`src/rtl/shift_reg_arbiter.sv`:
```
// shift_reg_arbiter
//   Two requesters share one WIDTH-bit shift register. A granted requester's
//   parallel word is loaded and sent MSB first on sout over WIDTH cycles.
//   Back-to-back words leave no idle bubble. A 1-bit round-robin pointer
//   resolves contention.
// Ports:
//   clk        - clock; all state changes on its rising edge
//   rst        - synchronous active-high reset
//   req[1:0]   - level request per requester, held until its gnt is seen
//   ins0/ins1  - parallel words from requester 0 / 1, sampled at load
//   gnt[1:0]   - one-hot grant, high during the first cycle of a word
//   outs       - shared register contents
//   sout       - serial data (outs MSB)
//   sout_valid - sout carries a payload bit
//   busy       - high while shifting
//   done       - high during the last payload bit of a word
module shift_reg_arbiter #(
  parameter int WIDTH = 4
) (
  input  logic             clk,
  input  logic             rst,
  input  logic [1:0]       req,
  input  logic [WIDTH-1:0] ins0,
  input  logic [WIDTH-1:0] ins1,
  output logic [1:0]       gnt,
  output logic [WIDTH-1:0] outs,
  output logic             sout,
  output logic             sout_valid,
  output logic             busy,
  output logic             done
);

  localparam int CW = $clog2(WIDTH);
  localparam logic [CW-1:0] LAST = CW'(WIDTH - 1);

  typedef enum logic {IDLE, SHIFT} state_t;

  state_t         state;
  logic [CW-1:0]  cnt;
  logic           ptr;

  logic             win;
  logic [WIDTH-1:0] win_word;

  // Winner: a lone requester wins outright; on contention the pointer decides.
  always_comb begin
    win = 1'b0;
    case (req)
      2'b10:   win = 1'b1;
      2'b11:   win = ptr;
      default: win = 1'b0;
    endcase
    win_word = win ? ins1 : ins0;
  end

  assign sout = outs[WIDTH-1];

  always_ff @(posedge clk) begin
    if (rst) begin
      state      <= IDLE;
      outs       <= '0;
      gnt        <= '0;
      cnt        <= '0;
      ptr        <= 1'b0;
      sout_valid <= 1'b0;
      busy       <= 1'b0;
      done       <= 1'b0;
    end else begin
      gnt <= '0;
      // Arbitration happens in IDLE and on the edge that ends the last bit,
      // so a waiting requester follows without a gap.
      if (state == IDLE || cnt == LAST) begin
        if (|req) begin
          state      <= SHIFT;
          outs       <= win_word;
          gnt        <= win ? 2'b10 : 2'b01;
          cnt        <= '0;
          ptr        <= ~win;
          sout_valid <= 1'b1;
          busy       <= 1'b1;
          done       <= 1'b0;
        end else begin
          state      <= IDLE;
          outs       <= '0;
          cnt        <= '0;
          sout_valid <= 1'b0;
          busy       <= 1'b0;
          done       <= 1'b0;
        end
      end else begin
        outs <= {outs[WIDTH-2:0], 1'b0};
        cnt  <= cnt + 1'b1;
        done <= (cnt + 1'b1) == LAST;
      end
    end
  end

endmodule

```
`config.mk`:
```
export PLATFORM = ihp-sg13g2
export DESIGN_NAME = shift_reg_arbiter
export DESIGN_NICKNAME = d
export VERILOG_FILES = /design/src/rtl/shift_reg_arbiter.sv
export SDC_FILE = /design/constraint.sdc
export NUM_CORES = 1
export LEC_CHECK = 0
export BUFFER_PORTS_ARGS = -buffer_cell sg13g2_buf_2
export CAP_MARGIN = 0
export CORE_AREA = 18 18 81 84
export DETAILED_ROUTE_END_ITERATION = 10
export DIE_AREA = 0 0 99 102
export PLACE_DENSITY = 0.49
export SYNTH_ARGS = -nofsm -noshare
export SYNTH_HDL_FRONTEND = slang
export SYNTH_SLANG_ARGS = --single-unit
```
`constraint.sdc`:
```
create_clock -name clk -period 1 [get_ports clk]
set_input_delay 0.1 -clock clk [delete_from_list [all_inputs] [get_ports clk]]
set_output_delay 0.1 -clock clk [all_outputs]
set_load 0.01 [all_outputs]
```
==> summary.md, run 1 <==
| Metric | Value |
|---|---|
| Final WS setup | 0.165 ns |
| DR iter-0 viols | 41 |
| # rows | 17 |
| Final hold viol count | 0 |
| Crit. End Element | register |
| Synth unique cells | 18 |
| Overall die width | 99 um |
| Fmax | 1.20 GHz |
| Top-area cell type share of the netlist area | 59.2% |
| Ranking of synthesized cells by area | dfrbpq_1, mux2_2, o21ai_1 |
| Leakage | 177 nW |
| Max-fanout violation count | 0 |
| Setup violators final | 0 |
| Pre-antenna DRT Iters | 4 |
| Antenna violations before repair | 0 |
| Ports | 22 |
| Remaining global-route overflow | 0 |
| Hold_ws | 0.0537 ns |
| Synth Area per Inst | 17.9 sq um |
| Area grow syn2layout | 31.9% |
| Core Box Area | 4010 sq um |
| Sequential cell area fraction in the yosys report | 59.2% |
| Placer Congestion | 0.506 |
| Worst-Skew Late Latency | 0.17 ns |
| Die ar. | 10100 sq um |
| GRT Metal3 Usage | 3.94% |
| Startpoint types | register |
| Setup TNS | 0 ns |
| Slew HR | 95.1% |
| Routed WL per cell | 18.7 um |
| Critical path class | reg -> reg |
| Hold buffers post-CTS | 0 |
| Clock Path Buffers | 2 |
| GR Layer Usage Metal2 | 5.69% |
| Via density | 4.69 |
| Share of cells above drive strength 1 | 34.9% |
| Primary FF master, synth | dfrbpq_1 |
| Cells along the critical path | o21ai_1, buf_2, mux2_2, o21ai_1 |
| Fin area | 1200 sq um |
| H-tree levels | 1 |
| Worst EP arrival | 0.87 ns |
| Ant. Diodes | 0 |
| Worst vdd ir | 1.33 mV |
| Final slew viol count | 0 |
| Tot Pwr | 0.920 mW |
| First-pass GRT wire length | 2.51 mm |
| Period utilisation layout | 83.5% |
| Global route hottest layer | Metal2 |
| Global Route Usage Sum | 2.37% |
| Pre-CTS setup slack | 0.0460 ns |
| Post-Syn Instances | 51 |
| Placed insts | 80 |
| Post-route DRC | 0 |
| Min Tclk post-route | 0.835 ns |
| CTS Buf Count | 3 |
| Clock Sinks | 11 |
| Area of placed instances | 1150 sq um |
| Clock root cell | buf_2 |
| Total Nets Final | 99 |
| Post-Syn Area | 911 sq um |
| Actual slew at the worst max-slew pin | 0.123 ns |
| Die height | 102 um |
| Total Routed Length | 1.60 mm |
| Synth area leader | dfrbpq_1 |
| Via count | 403 |
| Final antenna-violating net count | 0 |
| Fin cells | 86 |
| Synth Register Bits | 11 |
| Setup Skew | 0.00510 ns |
| MaxCap Viol Count | 0 |
| Worst path max stage delay | 0.21 ns |
| Tap cells | 0 |
| HPWL after DPL | 1.33 mm |
| IO buf count | 21 |
| Initial Util | 22.7% |
| Crit path top cell by count | o21ai_1 |
| GRT Metal4 Usage | 0% |
| CTS tree | built |
| HP Class | in -> reg |
| CTS clk-pin slew, worst paths | 0.07 ns |
| Vias in the first global route | 433 |
| Crit-path slowest cell | dfrbpq_1 |
| Final core utilization | 30.0% |
| Highest net fanout along the worst path | 5 |
| Fill count | 289 |
| Power per cell area | 766 nW/um^2 |
| Critical path required time | 1.04 ns |
| Post-CTS sizing | 0 |
| Status | complete, no violations |
| RSZ-0062 raised after global routing | no |
| Largest net degree at the start of global routing | 8 |
| YS warnings | 1 |
-- where the power goes --
part	total (mW)	internal [mW]	switching, mW
sequential	0.647	0.634	0.0131
combinational	0.113	0.0595	0.0534
clock	0.160	0.0632	0.0971
-- per-layer routing --
metal / share of wire, % / vias up / wire [um]
Metal5: 0 / - / 0
Metal4: 0.31 / 0 / 5
Metal3: 44 / 2 / 703
Metal2: 56 / 176 / 895
Metal1: - / 225 / -
-- critical path: cells and delay by family, from the launching register on --
family | cells | cell delay [ns]
compound gates | 2 | 0.18
buf+inv | 1 | 0.13
mux | 1 | 0.19
flops | 1 | 0.21
-- layout make-up --
cell class                 instances  area (sq um)  area share, %
sequential                        11           539           44.9
multi-input combinational         28           290           24.2
timing repair buffer              24           214           17.8
clock inverter                     1          5.44          0.453
inverter                           8          45.4           3.78
tie                               11          79.8           6.65
clock buffer                       3          27.2           2.27
-- Yosys cell counts, types with 2 or more instances --
cell type	n
and3_1	2
buf_1	2
dfrbpq_1	11
inv_1	7
mux2_2	3
nand2_1	6
nor2_1	4
nor2b_1	2
o21ai_1	5
-- layout by cell type (no fill, tap or decap), drive strengths merged --
cell type,n
nor2,4
nand2,6
tiehi,11
mux2,4
o21ai,5
buf,27
nor3,1
nand2b,1
and2,1
nand3,1
nor2b,2
dfrbpq,11
a21oi,1
and3,2
inv,9
-- sequential cells by signal, summed over array words and instances, names as in the netlist --
register	count
cnt	2
ptr	1
done	1
gnt	2
state	1
outs	4
-- worst paths after layout --
path | cells past startpoint | from | end | slack (ns)
max reg2reg | 4 | ptr | outs[2] | 0.17
min | 2 | rst | ptr | 0.05
max | 4 | ptr | outs[2] | 0.17
min reg2reg | 1 | cnt[0] | cnt[0] | 0.29
-- cell families after synthesis --
group,Yosys count,share of synthesized area [%]
AOI/OAI and AO/OA,6,5.98
buffers and inverters,11,8.17
DFF,11,59.2
muxes,4,8.57
other,1,0.797
and+or+nand+nor,18,17.3
-- what timing repair did --
| item | CTS | global route |
|---|---|---|
| endpoints found under the setup margin | 0 | 3 |
| endpoints found under the hold margin | 0 | 0 |
| setup buffers | 0 | 2 |
(Power assumes the default switching activity.)
==> run 2: changes to the inputs <==
Settings changed: ABC_AREA from default to 1.
Clock period 1 ns to 0.8 ns, I/O delays scaled along.
==> run 2 against run 1 <==
Die area did not move. Critical path depth rose by 3. Critical path type unchanged. Register-to-register slack got worse by 0.09 ns. Final cell count grew 5.8%.
==> summary.md, run 2 <==
| Metric | Value |
|---|---|
| Post-Syn Area | 913 sq um |
| CTS clk-pin slew, worst paths | 0.06 ns |
| Post-synthesis compound-gate area fraction | 0.994% |
| Switching share of power | 17.4% |
| Final antenna-violating net count | 0 |
| Hold buffers post-CTS | 0 |
| Ant. Diodes | 0 |
| IO buf count | 21 |
| Post-route DRC | 0 |
| Final slew viol count | 0 |
| Final hold viol count | 0 |
| Internal power | 0.938 mW |
| Clock Path Buffers | 2 |
| Most frequent cells in the layout | buf_2, nand2_1, tiehi |
| Pre-antenna DRT Iters | 2 |
| Worst vdd ir | 2.33 mV |
| Setup violators final | 0 |
| DR iter-0 viols | 12 |
| XOR/XNOR Fraction of Synth Area | 0% |
| Mux cell area share after synthesis | 0% |
| Synth unique cells | 13 |
| Routed WL per cell | 17.9 um |
| Top-count cell post-synth | nand2_1 |
| Worst Hold End | outs[0] |
| Hold Path Depth | 3 |
| Top-area cell type share of the netlist area | 59.0% |
| R2R setup slack | 0.07 ns |
| R2R Path Start | cnt[0] |
| Total Nets Final | 104 |
| MaxCap Viol Count | 0 |
| Ranking of synthesized cells by area | dfrbpq_1, nand2_1, nand2_2 |
| Fmax | 1.37 GHz |
| Status | complete, no violations |
| Sequential cell area fraction in the yosys report | 59.0% |
| Overall die width | 99 um |
| Initial Util | 22.8% |
| Remaining global-route overflow | 0 |
| CTS tree | built |
| Highest net fanout along the worst path | 5 |
| Period utilisation layout | 91.1% |
| Simple-gate share of the synthesized area | 34.2% |
| Multi-input gate area | 321 sq um |
| HP Class | in -> reg |
| R2R Path End | state |
| Via density | 4.27 |
| Tap cells | 0 |
| CTS Buf Count | 3 |
| Synth Area per Inst | 16.0 sq um |
| Max reg flops | 4 |
| Core Box Area | 4010 sq um |
| Ports | 22 |
| Biggest register | outs |
| Crit. End Element | register |
| Die height | 102 um |
| # rows | 17 |
| Worst EP arrival | 0.78 ns |
| Power per cell area | 942 nW/um^2 |
| Area grow syn2layout | 32.0% |
| HPWL after DPL | 1.41 mm |
| Antenna violations before repair | 0 |
| Combinational Power Share | 12.2% |
| Critical path class | reg -> reg |
| Share of cells above drive strength 1 | 39.6% |
| Most common cell after layout, fill and taps aside | buf_2 |
| Startpoint types | register |
| YS warnings | 1 |
| Global Route Usage Sum | 2.51% |
| Hold_ws | 0.0979 ns |
| Area of placed instances | 1160 sq um |
| Vias in the first global route | 424 |
| Largest net degree at the start of global routing | 7 |
| Worst-Skew Late Latency | 0.16 ns |
| Via count | 389 |
| Reg2Reg Depth | 7 |
| RSZ-0062 raised after global routing | yes |
| Synth Register Bits | 11 |
| Seq pwr share | 71.6% |
| Synth area leader | dfrbpq_1 |
| Main combinational cell family by area after synthesis | simple AND/OR/NAND/NOR gates |
| Min Tclk post-route | 0.729 ns |
| Fin area | 1200 sq um |
| Total Routed Length | 1.63 mm |
| Clock root cell | buf_2 |
| Top cells by count, synth | nand2_1, dfrbpq_1, nand2_2 |
| Switching pwr | 0.197 mW |
| Placer Congestion | 0.546 |
| Max-fanout violation count | 0 |
| Clock Sinks | 11 |
| Leakage | 178 nW |
| Fill count | 289 |
| Die ar. | 10100 sq um |
| Post-Syn Instances | 57 |
| Primary FF master, synth | dfrbpq_1 |
| Worst Hold Launch | ins0[0] |
| Slew HR | 95.8% |
| H-tree levels | 1 |
| Reg area | 543 sq um |
| Critical path required time | 0.85 ns |
| Top Registers | outs: 4 flops, cnt: 2 flops, gnt: 2 flops |
| Clk network pwr share | 16.2% |
| Actual slew at the worst max-slew pin | 0.104 ns |
| First-pass GRT wire length | 2.59 mm |
| Setup Skew | 0.00291 ns |
| Setup TNS | 0 ns |
[run 2: changes by cell type after synthesis, moves of 2 or more]
cell     change
and3_1       -2
nor2b_1      -2
o21ai_1      -5
nand2_2      +5
nor2_2       +3
mux2_2       -3
nand2_1     +14
inv_1        -4
nand3_1      +3
[run 2: area by class of cell]
cell class	instances	area share, %
Inverter	5	2.56
Clock buffer	3	2.26
Timing Repair Buffer	22	16.4
Clock inverter	1	0.452
Multi-Input combinational cell	38	26.7
Sequential cell	11	45.0
Tie cell	11	6.63
[run 2: how the worst max path moves through the flow]
stage                     cells past startpoint   start  endpoint
after floorplan                               6  cnt[0]       ptr
after global placement                        6  cnt[0]       ptr
after detailed placement                      6  cnt[0]       ptr
after CTS                                     6  cnt[0]       ptr
after global routing                          6  cnt[0]   outs[0]
final                                         7  cnt[0]     state
[run 2: per-layer routing]
layer	GRT usage, %	vias up	wire, um
Metal5	0	-	0
Metal4	0	0	5
Metal3	4.38	2	809
Metal2	5.78	150	813
Metal1	-	237	-
[run 2: repair_timing]
item	in CTS	in global routing
setup buffers	0	1
setup endpoints to repair	0	8
resized for setup	0	2
[run 2: power groups by stage]
stage	Combinational (mW)	Sequential, mW	Clock [mW]
after global routing	0.162	0.813	0.224
after CTS	0.141	0.810	0.196
after global placement	0.140	0.824	0
after floorplan	0.0717	0.828	0
final	0.139	0.812	0.184
after detailed placement	0.140	0.824	0
[run 2: kinds of logic (layout without fill, tap and decap cells)]
group	count (synthesis)	after routing
flip-flops	11	11
other	1	11
AO/OA/AOI/OAI	1	1
buffers and inverters	7	31
AND/OR/NAND/NOR	37	37
[run 2: through the flow]
step                      util (%)  setup WS, ns  total power, mW  cells
after floorplan                  -         0.148            0.900     67
after global placement        29.0        0.0789            0.964     86
after detailed placement      29.0        0.0697            0.964     86
after CTS                     29.8        0.0465             1.15     90
after global routing          30.0       -0.0192             1.20     91
final                         30.0        0.0713             1.14     91
[run 2: critical path, cell delays in order (launching register included)]
cell	delay [ns]
dfrbpq_2	0.21
nand2_2	0.05
nand2_2	0.04
nand2_2	0.06
nor2_2	0.11
inv_2	0.06
buf_1	0.07
nand2_1	0.03
==> run 3: changes to the inputs <==
Settings changed: PLACE_DENSITY 0.49 to default, PLACE_DENSITY_LB_ADDON from default to 0.12.
Clock period 0.8 ns to 0.9 ns, I/O delays scaled along.
==> run 3 against run 2 <==
Utilization down 0.27 points. Critical path type unchanged. Sequential power is 11% lower. Power fell by 11%. Clock skew fell by 0.0025 ns. Routed wire length up 1.8%. Final cell count fell by 1.1%. Combinational power fell by 13%. Non-clock buffer count decreased by 1. Worst setup slack better by 0.11 ns. Clock power decreased by 10%.
==> summary.md, run 3 (synthesis results as in run 2) <==
| Metric | Value |
|---|---|
| Status | complete, no violations |
| Final core utilization | 29.8% |
| RSZ-0062 raised after global routing | no |
| Switching share of power | 17.5% |
| Setup violators final | 0 |
| Hold Path Depth | 3 |
| Area of placed instances | 1160 sq um |
| Largest net degree at the start of global routing | 7 |
| Fmax | 1.38 GHz |
| Ports | 22 |
| Antenna violations before repair | 0 |
| Hold buffers post-CTS | 0 |
| # rows | 17 |
| Global Route Usage Sum | 2.68% |
| Ant. Diodes | 0 |
| Worst Hold Launch | ins0[0] |
| Postcts setup bufs | 0 |
| Worst-Skew Late Latency | 0.16 ns |
| Critical path required time | 0.95 ns |
| Startpoint types | register |
| Initial Util | 22.8% |
| Worst Hold End | outs[0] |
| Die height | 102 um |
| Share of cells above drive strength 1 | 37.8% |
| Total Nets Final | 103 |
| Power per cell area | 843 nW/um^2 |
| Setup TNS | 0 ns |
| Crit. End Element | register |
| Reg2Reg Depth | 6 |
| Top Registers | outs: 4 flops, cnt: 2 flops, gnt: 2 flops |
| Critical path class | reg -> reg |
| Placed insts | 86 |
| Biggest register | outs |
| CTS tree | built |
| Max-fanout violation count | 0 |
| Worst EP arrival | 0.77 ns |
| Placer Congestion | 0.492 |
| Period utilisation layout | 80.3% |
| Final antenna-violating net count | 0 |
| Internal power | 0.830 mW |
| Tap cells | 0 |
| First-pass GRT wire length | 2.79 mm |
| Overall die width | 99 um |
| Fin cells | 90 |
| R2R Path Start | cnt[0] |
| Die ar. | 10100 sq um |
| Max reg flops | 4 |
| Core Box Area | 4010 sq um |
| Leakage | 175 nW |
| Total Routed Length | 1.66 mm |
| Seq pwr share | 71.5% |
| DR iter-0 viols | 14 |
| Min Tclk post-route | 0.723 ns |
| Clk network pwr share | 16.4% |
| CTS clk-pin slew, worst paths | 0.06 ns |
| Clock root cell | buf_2 |
| Pre-antenna DRT Iters | 2 |
| Highest net fanout along the worst path | 5 |
| H-tree levels | 1 |
| HPWL after DPL | 1.44 mm |
| MaxCap Viol Count | 0 |
| Setup Skew | 0.000420 ns |
| HP Class | in -> reg |
| IO buf count | 21 |
| Final slew viol count | 0 |
| R2R Path End | ptr |
| Slew HR | 95.9% |
| Post-CTS sizing | 0 |
| Worst vdd ir | 3.32 mV |
| Final hold viol count | 0 |
| Remaining global-route overflow | 0 |
| Via density | 4.40 |
| Most frequent cells in the layout | buf_2, nand2_1, dfrbpq_1, tiehi, nand2_2 |
| Hold_ws | 0.109 ns |
| Routed WL per cell | 18.4 um |
| Most common cell after layout, fill and taps aside | buf_2 |
| Area grow syn2layout | 30.8% |
| Switching pwr | 0.177 mW |
| Clock Sinks | 11 |
| Post-route DRC | 0 |
| Vias in the first global route | 439 |
| R2R setup slack | 0.18 ns |
| Fin area | 1190 sq um |
| Clock Path Buffers | 2 |
| Via count | 396 |
| CTS Buf Count | 3 |
| Actual slew at the worst max-slew pin | 0.104 ns |
| Combinational Power Share | 12.1% |
## run 3: changes by cell type in the layout (fill, tap and decap cells not counted)
cell,previous run,this run
dfrbpq_1,9,11
dfrbpq_2,2,0
buf_1,1,0
## run 3: worst max-delay path by stage
stage,start,to
2_1_floorplan,cnt[0],ptr
3_3_place_gp,cnt[0],ptr
3_5_place_dp,cnt[0],ptr
4_1_cts,cnt[0],outs[0]
5_1_grt,cnt[0],gnt[1]
6_report,cnt[0],ptr
## run 3: layer usage
layer / up-vias / track usage (%) / wire length, um
Metal4: 0 / 0 / 14
Metal1: 236 / - / -
Metal2: 158 / 6.58 / 828
Metal3: 2 / 4.35 / 816
Metal5: - / 0 / 0
## run 3: power by group through the flow
stage               registers, mW  logic [mW]  clock network [mW]
floorplan                   0.736      0.0638                   0
global placement            0.733       0.126                   0
detailed placement          0.733       0.126                   0
CTS                         0.720       0.126               0.180
global route                0.720       0.142               0.204
finish                      0.720       0.121               0.165
## run 3: final cells by class
cell class              count  area, sq um
tie cells                  11         79.8
inverters                   5         30.8
repair buffers             21          191
flip-flops and latches     11          539
fillers                   300         2820
clock inverters             1         5.44
multi-input cells          38          321
clock buffers               3         27.2
## run 3: through the flow
step / power, mW / setup slack [ns]
global placement: 0.859 / 0.172
floorplan: 0.800 / 0.248
global route: 1.07 / 0.0455
finish: 1.01 / 0.177
detailed placement: 0.858 / 0.177
CTS: 1.03 / 0.147
## run 3: critical path, stage by stage (launching register included)
cell      delay (ns)
dfrbpq_1        0.22
nand2_2         0.06
nand2_2         0.04
nand2_2         0.06
nor2_2          0.10
nand2_1         0.09
nand2_1         0.04
